## src/rtl/md5_search_ctrl.sv

```systemverilog
// Brute-force search sequencer for a pipelined md5core: issues lowercase candidates and matches retiring digests.
// Optional MD5_SEARCH_MULTI_MATCH_EN: keep searching after a match, pulse found per hit, report any_match in DONE.
module md5_search_ctrl #(
    parameter int MAX_LEN  = 8,
    parameter int PIPE_LAT = 65,
    parameter int CNT_W    = 40
) (
    input  logic                 clk,
    input  logic                 reset,
    input  logic                 start,
    input  logic [127:0]         target,
    input  logic [3:0]           pw_len,
    output logic                 busy,
    output logic                 found,
    output logic                 done,
    output logic [8*MAX_LEN-1:0] found_msg,
    output logic [CNT_W-1:0]     cand_count,
    output logic [447:0]         md5_message,
    output logic [63:0]          md5_length,
    input  logic [127:0]         md5_hash,
    input  logic [511:0]         md5_message_in
);

    localparam int MW = 8 * MAX_LEN;

    typedef enum logic [2:0] {S_IDLE, S_RUN, S_DRAIN, S_FOUND, S_DONE} state_t;

    state_t              state, state_next;
    logic [127:0]        target_q;
    logic [3:0]          len_q;
    logic [MW-1:0]       issue_odo, retire_odo;
    logic [MW:0]         issue_step, retire_step;
    logic [PIPE_LAT-1:0] valid_pipe, pipe_after;
    logic                accept, len_bad, issue, retiring, match_hit, drained;
    logic                unused_msg_in;
`ifdef MD5_SEARCH_MULTI_MATCH_EN
    logic                any_match;
`endif

    // Odometer step over the active chars; MSB of the result is the carry out of the first char.
    function automatic logic [MW:0] odo_advance(input logic [MW-1:0] cur, input logic [3:0] len);
        logic [MW-1:0] nxt;
        logic          carry;
        nxt   = cur;
        carry = 1'b1;
        for (int i = 0; i < MAX_LEN; i++) begin
            if (carry && (i < int'(len))) begin
                if (cur[8*i +: 8] == 8'h7a) begin
                    nxt[8*i +: 8] = 8'h61;
                end else begin
                    nxt[8*i +: 8] = cur[8*i +: 8] + 8'd1;
                    carry         = 1'b0;
                end
            end
        end
        return {carry, nxt};
    endfunction

    function automatic logic [MW-1:0] odo_first(input logic [3:0] len);
        logic [MW-1:0] v;
        v = '0;
        for (int i = 0; i < MAX_LEN; i++) begin
            if (i < int'(len)) v[8*i +: 8] = 8'h61;
        end
        return v;
    endfunction

    assign len_bad       = (pw_len == 4'd0) || (int'(pw_len) > MAX_LEN);
    assign issue_step    = odo_advance(issue_odo, len_q);
    assign retire_step   = odo_advance(retire_odo, len_q);
    assign pipe_after    = valid_pipe << 1;
    assign drained       = (pipe_after == '0);
    assign retiring      = valid_pipe[PIPE_LAT-1] && ((state == S_RUN) || (state == S_DRAIN));
    assign match_hit     = retiring && (md5_hash == target_q);
    assign busy          = (state == S_RUN) || (state == S_DRAIN);
    assign md5_message   = 448'(issue_odo);
    assign unused_msg_in = ^md5_message_in;

    always_ff @(posedge clk) begin
        if (reset) state <= S_IDLE;
        else       state <= state_next;
    end

    always_comb begin
        state_next = state;
        accept     = 1'b0;
        issue      = 1'b0;
        case (state)
            S_IDLE, S_FOUND, S_DONE: begin
                if (start) begin
                    accept     = 1'b1;
                    state_next = len_bad ? S_DONE : S_RUN;
                end
            end
            S_RUN: begin
                issue = 1'b1;
`ifdef MD5_SEARCH_MULTI_MATCH_EN
                if (issue_step[MW]) state_next = S_DRAIN;
`else
                if (match_hit)           state_next = S_FOUND;
                else if (issue_step[MW]) state_next = S_DRAIN;
`endif
            end
            S_DRAIN: begin
`ifdef MD5_SEARCH_MULTI_MATCH_EN
                if (drained) state_next = S_DONE;
`else
                if (match_hit)    state_next = S_FOUND;
                else if (drained) state_next = S_DONE;
`endif
            end
            default: state_next = S_IDLE;
        endcase
    end

    // The retire odometer moves only on valid retirements, so it always names the digest being compared.
    always_ff @(posedge clk) begin
        if (reset) begin
            valid_pipe <= '0;
            target_q   <= '0;
            len_q      <= '0;
            issue_odo  <= '0;
            retire_odo <= '0;
            cand_count <= '0;
            found_msg  <= '0;
            md5_length <= '0;
            found      <= 1'b0;
            done       <= 1'b0;
`ifdef MD5_SEARCH_MULTI_MATCH_EN
            any_match  <= 1'b0;
`endif
        end else begin
            valid_pipe <= accept ? '0 : (pipe_after | PIPE_LAT'(issue));
            if (accept) begin
                target_q   <= target;
                len_q      <= pw_len;
                cand_count <= '0;
                found_msg  <= '0;
                issue_odo  <= len_bad ? '0 : odo_first(pw_len);
                retire_odo <= odo_first(pw_len);
                md5_length <= len_bad ? '0 : {57'd0, pw_len, 3'b000};
            end else begin
                if (issue) begin
                    cand_count <= cand_count + CNT_W'(1);
                    if (!issue_step[MW]) issue_odo <= issue_step[MW-1:0];
                end
                if (retiring)  retire_odo <= retire_step[MW-1:0];
                if (match_hit) found_msg  <= retire_odo;
            end
`ifdef MD5_SEARCH_MULTI_MATCH_EN
            any_match <= accept ? 1'b0 : (any_match | match_hit);
            found     <= match_hit ||
                         ((state_next == S_DONE) && !accept && (any_match || match_hit));
            done      <= (state_next == S_DONE);
`else
            found     <= (state_next == S_FOUND);
            done      <= (state_next == S_DONE);
`endif
        end
    end

endmodule

```

## config.mk

```make
export PLATFORM = asap7
export DESIGN_NAME = md5_search_ctrl
export DESIGN_NICKNAME = d
export VERILOG_FILES = /design/src/rtl/md5_search_ctrl.sv
export SDC_FILE = /design/constraint.sdc
export NUM_CORES = 1
export LEC_CHECK = 0
export BUFFER_PORTS_ARGS = -buffer_cell BUFx2_ASAP7_75t_R
export CAP_MARGIN = 10
export CORE_AREA = 1 1 46.3 46.5
export CORNER = BC
export DETAILED_ROUTE_END_ITERATION = 7
export DIE_AREA = 0 0 47.3 47.5
export HOLD_SLACK_MARGIN = 10.0
export MAX_ROUTING_LAYER = M5
export PLACE_DENSITY = 0.36
export SLEW_MARGIN = 0
export SYNTH_ARGS = -nofsm -noshare
export SYNTH_HDL_FRONTEND = slang
export SYNTH_SLANG_ARGS = --single-unit
```

## constraint.sdc

```tcl
# times in ps, capacitances in fF
create_clock -name clk -period 874 [get_ports clk]
set_clock_uncertainty 20 [all_clocks]
set_input_delay 43.7 -clock clk [delete_from_list [all_inputs] [get_ports clk]]
set_output_delay 43.7 -clock clk [all_outputs]
set_load 3 [all_outputs]
```

==> results_dict.tcl, run 1 <==
set metrics [dict create \
    status "completed" \
    dieHeight_microns 47.5 \
    yosys_warnings 1 \
    ys.flop_type "DFFHQNx1" \
    crit_buf_inv 1 \
    start_kind "flop" \
    fin_util 0.217 \
    fin_crit_sh 0.573 \
    min_period_ps 501 \
    synth_area_sq_um 351 \
    numCtsBuffers 29 \
    tritoncts "done" \
    worstPathMaxFanout 80 \
    numPortBuffers 437 \
    grt_pass1_vias 26800 \
    synthArstFlopShare 0 \
    yosys.area.top_type_share 0.363 \
    crit_chain "XNOR2x1 > OR3x1 > OR5x1 > OR4x1 > OR4x2 > BUFx6f > NAND2x1 > OA211x2" \
    coreArea_sq_um 2050 \
    grt_max_degree 138 \
    avgSynthCellArea_sq_um 0.123 \
    fin_nets 4736 \
    leakagePower_nw 266 \
    clkTransAtPathRegs_ps 15 \
    detail_route.wl_per_cell_microns 2.75 \
    fmax_mhz 2000 \
    hold_viol 0 \
    synthTopCellsByArea "DFFHQNx1 36%, BUFx2 12%, OA211x2 7.2%" \
    area_growth_pct 27.1 \
    n_fill_cell 9032 \
    critical_path.top_delay_family "simple AND/OR/NAND/NOR gates" \
    cts_buffer_depth 3 \
    initial_core_util 0.171 \
    clkSinkCount 437 \
    die_area_sq_um 2250 \
    worstHoldStart "valid_pipe[53]" \
    via_per_inst 6.48 \
    syn_inst 2864 \
    dp.cells 3591 \
    crit_start "state[0]" \
    htreeDepth 1 \
    synth_seq_cells 437 \
    io_pins 1394 \
    die_w_microns 47.3 \
    yosysMostFrequentCell "BUFx2" \
    vdd_drop_max_mv 2.65 \
    root_buffer "BUFx16f" \
    finalSetupViolations 0 \
    grt_pass1_wl_mm 16.7 \
    slew_headroom 0.0842 \
    drt-initial-drc-count 588 \
    grt_usage 0.0797 \
    drc 0 \
    r2r_start "state[0]" \
    yosys.area.top_type "DFFHQNx1" \
    worst_ep_arrival_time_ps 539 \
    layout-drive-gt1-share 0.456 \
    grt_overflow 0 \
    cap_violations 0 \
    yosysSeqAreaShare 0.363 \
    pwr_density_cell_nw_per_um2 4780 \
    synth_commonest_cells "569 x BUFx2, 437 x DFFHQNx1, 267 x INVx1" \
    hold_path.class "reg -> reg" \
    dpl.hpwl_mm 9.08 \
    ys_types 45 \
    ant_nets 0 \
    slew_viol_final 0 \
    cts_setup_buffers 0 \
    crit_path_end_kind "flop" \
    route.vias.total 28500 \
    wl_mm 12.1 \
    worstSetupPathType "reg -> reg" \
    num_antenna_cells 0 \
    rsz0062_at_grt "false" \
    place.gp.congestion 0.623 \
    clk_latency_ps 81 \
    holdWs_ps 13.3 \
    rows 168 \
    slowest_delay_ps 57 \
    first_pass_iters 4 \
    worst_pin_slew_ps 293 \
    final.setup.tns_ps 0 \
    fin_cells 4405 \
    slowest_stage "DFFHQNx1" \
    worstPathRequired_ps 912 \
]
[layer usage]
layer / GRT usage / wire length, microns
M5: 0.0248 / 824
M3: 0.109 / 5080
M7: - / 0
M2: 0.149 / 5260
M4: 0.0200 / 942
M6: - / 0
[layout make-up]
type | instances | area (sq um) | share of cell area
clock buffer | 41 | 14.7 | 0.0329
clock inverter | 13 | 2.83 | 0.00634
inverter | 269 | 11.8 | 0.0265
multi-input combinational | 1571 | 169 | 0.378
sequential | 437 | 127 | 0.286
tap | 421 | 12.3 | 0.0275
tie | 444 | 19.4 | 0.0435
timing repair buffer | 1209 | 89.1 | 0.200
[logic make-up after synthesis]
logic type      count (synthesis)  share of synthesized area
simple gates                  900                      0.239
buf+inv                       855                      0.157
compound gates                539                      0.181
flops                         437                      0.363
xor+xnor                      132                     0.0603
other cells                     1                   0.000125
[layout by cell type, fill, tap and decap left out, drive strengths merged, types with 61 or more instances in the layout]
| cell type | count |
|---|---|
| BUF | 1250 |
| TIELO | 444 |
| DFFHQN | 437 |
| INV | 276 |
| NAND2 | 255 |
| OA211 | 217 |
| XNOR2 | 128 |
| NOR2 | 123 |
| OR3 | 112 |
| OR4 | 91 |
| AND3 | 75 |
| AO21 | 73 |
| OR5 | 69 |
| AND2 | 67 |
| OA21 | 61 |
[stage by stage]
stage	setup WS (ps)	power (W)	area (sq um)
floorplan	565	0.00118	370
detailed placement	401	0.00122	373
global route	348	0.00220	446
finish	373	0.00213	446
global placement	401	0.00122	373
CTS	396	0.00215	444
[path summary, 6_finish.rpt]
| kind | slack [ps] | endpoint | cells past startpoint |
|---|---|---|---|
| setup / recovery | 373 | found_msg[56] | 8 |
| setup reg to reg | 373 | found_msg[56] | 8 |
| hold / removal | 13 | valid_pipe[54] | 1 |
| hold reg to reg | 13 | valid_pipe[54] | 1 |
[worst reg2reg max path, stage delays in order, from the launching register on]
cell and delay (ps):
DFFHQNx1 57, XNOR2x1 26, OR3x1 55, OR5x1 48
OR4x1 27, OR4x2 46, BUFx6f 95, NAND2x1 90
OA211x2 23
[state kept, by name, indices dropped and copies added (netlist names)]
signal and count:
cand_count 40, found 1, found_msg 64, issue_odo 64, len_q 4, md5_length 4
retire_odo 64, state 3, target_q 128, valid_pipe 65
[power breakdown]
part / total [W] / internal, W / switching (W)
Combinational: 0.000446 / 0.000216 / 0.000230
Clock: 0.000852 / 0.000519 / 0.000334
Sequential: 0.000834 / 0.000796 / 0.0000386
Total: 0.00213 / 0.00153 / 0.000602
[what timing repair did]
action,in CTS,in global routing
gates resized for setup,0,0
hold endpoints to repair,165,24
setup endpoints to repair,0,0
hold buffers,730,28
Note: power is estimated with default switching activity, not from simulation.
==> run 2, diff against run 1 <==
- clock period: 874 -> 490 ps (I/O delays scaled with it)
==> run 2 against run 1 <==
  * Design area increased by 1.7%
  * Via count increased by 2.4%
  * Non-clock buffer count increased by 127
  * Maximum frequency increased by 34%
  * Flip-flop and latch count unchanged
  * Power increased by 77%
  * Worst setup slack got worse by 260 ps
  * First-iteration DRC count decreased by 9.5%
  * Clock power increased by 71%
  * Register-to-register slack got worse by 260 ps
  * Clock-buffer cell count increased by 3
  * Sequential share of layout area decreased by 0.47 points
  * Largest power group is now sequential cells
==> results_dict.tcl, run 2 (same netlist as run 1, synthesis figures left out) <==
set metrics [dict create \
    slew_viol_final 0 \
    m2Wirelength_mm 5.23 \
    worstPathRequired_ps 530 \
    ant_nets 0 \
    clk_latency_ps 75 \
    vdd_drop_max_mv 3.95 \
    die_w_microns 47.3 \
    largestRegisters "target_q x128, valid_pipe x65" \
    min_period_ps 372 \
    route.vias.total 29200 \
    final.setup.tns_ps 0 \
    io_pins 1394 \
    post-route-cell-area_sq_um 454 \
    top_register "target_q" \
    finalSetupViolations 0 \
    pwr_density_cell_nw_per_um2 8300 \
    holdWs_ps 10.0 \
    fin_crit_sh 0.760 \
    drc 0 \
    hold_path.class "reg -> reg" \
    cts_buffer_depth 3 \
    power_w 0.00377 \
    place.gp.congestion 0.630 \
    clkTransAtPathRegs_ps 13 \
    die_area_sq_um 2250 \
    worst_pin_slew_ps 281 \
    fmax_mhz 2680 \
    numCtsBuffers 29 \
    crit_chain "XNOR2x1 > OR3x1 > OR5x1 > OR4x1 > OR4x2 > BUFx6f > NAND2x1 > OA211x2" \
    largest_register_ffs 128 \
    num_antenna_cells 0 \
    worst_ep_arrival_time_ps 413 \
    postCtsResizedCells 0 \
    detail_route.wl_per_cell_microns 2.70 \
    dr_wl_m3_mm 5.13 \
    grt_max_degree 123 \
    worstRegToRegCells 8 \
    place_ws_ps 123 \
    dpl.hpwl_mm 9.24 \
    wl_mm 12.2 \
    worstPathMaxFanout 60 \
    rsz0062_at_grt "false" \
    layout_commonest_cell "BUFx2" \
    slowest_delay_ps 59 \
    coreArea_sq_um 2050 \
    cts_setup_buffers 0 \
    fin_nets 4863 \
    first_pass_iters 4 \
    drt-initial-drc-count 532 \
    setup_slack_ps 118 \
    layout-drive-gt1-share 0.472 \
    holdPathStages 1 \
    dpl-instance-area_sq_um 374 \
    cap_violations 0 \
    grt_usage 0.0802 \
    start_kind "flop" \
    root_buffer "BUFx16f" \
    layout.cells.most_common_list "1,315 x BUFx2, 444 x TIELOx1, 437 x DFFHQNx1, 266 x INVx1, 254 x NAND2x1" \
    leakagePower_nw 272 \
    hold_viol 0 \
    numPortBuffers 437 \
    initial_core_util 0.171 \
    tritoncts "done" \
    slew_headroom 0.122 \
    dr_wl_m4_mm 1.01 \
    status "completed" \
    area_growth_pct 29.2 \
    grt_pass1_wl_mm 16.8 \
    slowest_stage "DFFHQNx1" \
    clkSinkCount 437 \
    rows 168 \
    via_per_inst 6.45 \
    dieHeight_microns 47.5 \
    grt_pass1_vias 27200 \
    worstSetupPathType "reg -> reg" \
    htreeDepth 1 \
    grt_overflow 0 \
    crit_path_end_kind "flop" \
]
[run 2: changes by cell type in the layout (fill, tap and decap cells not counted), moves of 2 or more]
cell	delta
INVx6	+2
CKINVDCx8	-2
INVx3	-3
BUFx16f	-2
BUFx2	+118
BUFx12	-4
BUFx6f	+4
BUFx3	+12
[run 2: path summary, 6_finish.rpt]
| kind | from | end | slack, ps |
|---|---|---|---|
| max | state[0] | found_msg[54] | 118 |
| min | valid_pipe[11] | valid_pipe[12] | 10 |
| max reg2reg | state[0] | found_msg[54] | 118 |
| min reg2reg | valid_pipe[11] | valid_pipe[12] | 10 |
[run 2: critical path: cells and delay by family (launching register included)]
| kind | cells | cell delay, ps |
|---|---|---|
| compound gates | 1 | 22 |
| buf+inv | 1 | 35 |
| flops | 1 | 59 |
| simple gates | 5 | 157 |
| xor+xnor | 1 | 26 |
[run 2: power by group]
part           leakage, nW  switching [W]  internal [W]
registers             71.4      0.0000692       0.00142
logic                  185       0.000415      0.000399
clock network         15.6       0.000563      0.000900
total                  272        0.00105       0.00272
[run 2: layout make-up]
type                       instances  area [sq um]
tie                              444          19.4
clock inverter                     7          1.05
inverter                         269          11.8
timing repair buffer            1336          98.3
multi-input combinational       1571           169
clock buffer                      44          14.7
sequential                       437           127
tap                              421          12.3
fill                            8959          1600
[run 2: routing by layer]
layer	share of wire	vias to the layer above	GRT usage
M7	0	-	-
M1	-	11300	-
M3	0.42	1631	0.110
M6	0	0	-
M4	0.083	626	0.0217
M5	0.068	0	0.0244
M2	0.43	15600	0.148
[run 2: per-stage QoR]
stage | cells | utilization
finish | 4529 | 0.221
CTS | 4390 | 0.216
global placement | 3607 | 0.182
floorplan | 3307 | -
detailed placement | 3607 | 0.182
global route | 4529 | 0.221
[run 2: what timing repair did]
action | CTS | global route
hold endpoints to repair | 216 | 52
endpoints found under the setup margin | 0 | 0
hold buffers | 732 | 139
==> run 3, diff against run 2 <==
- PLACE_DENSITY: 0.36 -> 0.37
- clock period: 490 -> 320 ps (I/O delays scaled with it)
==> run 3 against run 2 <==
  * The run now ends with setup timing unresolved
  * First-iteration DRC count is 9.0% lower
  * Maximum frequency is 14% higher
  * Register-to-register slack worse by 120 ps
  * Critical path depth grew 2
  * Non-clock buffer count rose by 242
  * Cell count rose by 5.4%
  * Worst setup slack got worse by 120 ps
  * Via count rose by 3.2%
  * Critical path type unchanged
==> results_dict.tcl, run 3 (same netlist as run 1, synthesis figures left out) <==
set metrics [dict create \
    tritoncts "done" \
    slew_viol_final 0 \
    vdd_drop_max_mv 5.95 \
    violations "setup timing" \
    route.vias.total 30200 \
    crit_buf_inv 3 \
    worstPathMaxFanout 15 \
    ant_nets 0 \
    internal_power_w 0.00425 \
    drt-initial-drc-count 484 \
    root_buffer "BUFx16f" \
    coreArea_sq_um 2050 \
    worstHoldStart "valid_pipe[1]" \
    rsz0062_at_grt "true" \
    numPortBuffers 437 \
    slowest_delay_ps 46 \
    numCtsBuffers 29 \
    cts_buffer_depth 3 \
    grt_max_degree 66 \
    num_antenna_cells 0 \
    drc 0 \
    top_register "target_q" \
    layout_commonest_cell "BUFx2" \
    clkSinkCount 437 \
    pwr_density_cell_nw_per_um2 12400 \
    hold_path.class "reg -> reg" \
    io_pins 1394 \
    hold_viol 0 \
    place.gp.congestion 0.635 \
    r2r_end "found_msg[62]" \
    worstRegToRegCells 10 \
    p_comb_frac 0.234 \
    worst_ep_arrival_time_ps 368 \
    worstSetupPathType "reg -> reg" \
    slew_headroom 0.541 \
    status "finished with violations" \
    p_sw_frac 0.285 \
    sequentialPowerShare 0.379 \
    grt_usage 0.0823 \
    rows 168 \
    fin_util 0.233 \
    crit_chain "AO22x1 > AO221x1 > OR5x1 > OR4x1 > OR4x2 > BUFx3 > BUFx6f > BUFx6f > NAND2x1 > OA211x2" \
    dieHeight_microns 47.5 \
    min_period_ps 326 \
    area_growth_pct 36.4 \
    wl_mm 12.5 \
    initial_core_util 0.171 \
    holdPathStages 1 \
    clk_latency_ps 75 \
    crit_path_end_kind "flop" \
    largest_register_ffs 128 \
    grt_pass1_vias 28200 \
    dpl.hpwl_mm 9.72 \
    via_per_inst 6.32 \
    largestRegisters "target_q x128, valid_pipe x65" \
    grt_pass1_wl_mm 17.3 \
    slowest_stage "DFFHQNx1" \
    setup_slack_ps -5.59 \
    die_area_sq_um 2250 \
    leakagePower_nw 301 \
    layout-drive-gt1-share 0.506 \
    crit_cells 10 \
    holdWs_ps 12.8 \
    layout.cells.most_common_list "1,350 x BUFx2, 444 x TIELOx1, 434 x DFFHQNx1, 266 x INVx1, 244 x NAND2x1" \
    fin_nets 5105 \
    crit_top_cell "BUFx6f" \
    critical_path.top_delay_family "simple AND/OR/NAND/NOR gates" \
    worst_pin_slew_ps 147 \
    cap_violations 0 \
    power.share.clock 0.387 \
    die_w_microns 47.3 \
    place_ws_ps -6.01 \
    clkTransAtPathRegs_ps 14 \
    fin_crit_sh 1.02 \
    detail_route.wl_per_cell_microns 2.62 \
    first_pass_iters 6 \
    crit_start "target_q[66]" \
    min_to "valid_pipe[2]" \
    reg2reg_slack_ps -6 \
    htreeDepth 1 \
    start_kind "flop" \
    fmax_mhz 3070 \
    finalSetupViolations 33 \
    worstPathRequired_ps 363 \
    p_sw_w 0.00169 \
    grt_overflow 0 \
    r2r_start "target_q[66]" \
]
## run 3: worst register-to-register path: cells and delay by family, from the launching register on
| kind | cells | stage delay (ps) |
|---|---|---|
| and+or+nand+nor | 4 | 120 |
| AOI/OAI and AO/OA | 3 | 70 |
| DFF | 1 | 46 |
| buffers and inverters | 3 | 58 |
## run 3: stage by stage
step	std cells	power (W)	cell area, sq um	TNS [ps]
finish	4774	0.00594	479	-96.4
global route	4774	0.00613	479	-508
CTS	4633	0.00595	468	-131
detailed placement	3799	0.00343	393	-123
global placement	3799	0.00344	393	-144
floorplan	3307	0.00322	370	0
## run 3: layout make-up
type	instances	area, sq um
Clock buffer	38	14.1
Clock inverter	16	3.09
Fill cell	9113	1570
Inverter	269	11.8
Multi-Input combinational cell	1571	169
Sequential cell	437	127
Tap cell	421	12.3
Tie cell	444	19.4
Timing Repair Buffer	1578	121
## run 3: power groups by stage
stage / Sequential (W) / Clock, W / Combinational, W
finish: 0.00225 / 0.00230 / 0.00139
CTS: 0.00225 / 0.00235 / 0.00135
global placement: 0.00232 / 0 / 0.00112
detailed placement: 0.00232 / 0 / 0.00111
floorplan: 0.00232 / 0 / 0.000900
global route: 0.00226 / 0.00242 / 0.00145
## run 3: what timing repair did
| item | 4_1_cts | 5_1_grt |
|---|---|---|
| gates cloned | 1 | 3 |
| setup buffers | 3 | 5 |
| pin swaps | 21 | 16 |
| hold buffers | 776 | 136 |
| endpoints found under the setup margin | 38 | 143 |
| hold endpoints to repair | 287 | 34 |
| resized for setup | 15 | 20 |
## run 3: worst max path at each step
stage,endpoint
after floorplan,issue_odo[14]
after global placement,found_msg[23]
after detailed placement,found_msg[23]
after CTS,found_msg[39]
after global routing,found_msg[62]
final,found_msg[62]
## run 3: per-layer routing
metal | wire [microns] | vias to the layer above | GRT usage
M6 | 0 | 0 | -
M2 | 5320 | 16100 | 0.150
M1 | - | 11800 | -
M4 | 1010 | 629 | 0.0219
M5 | 881 | 0 | 0.0264
M3 | 5280 | 1576 | 0.114
M7 | 0 | - | -
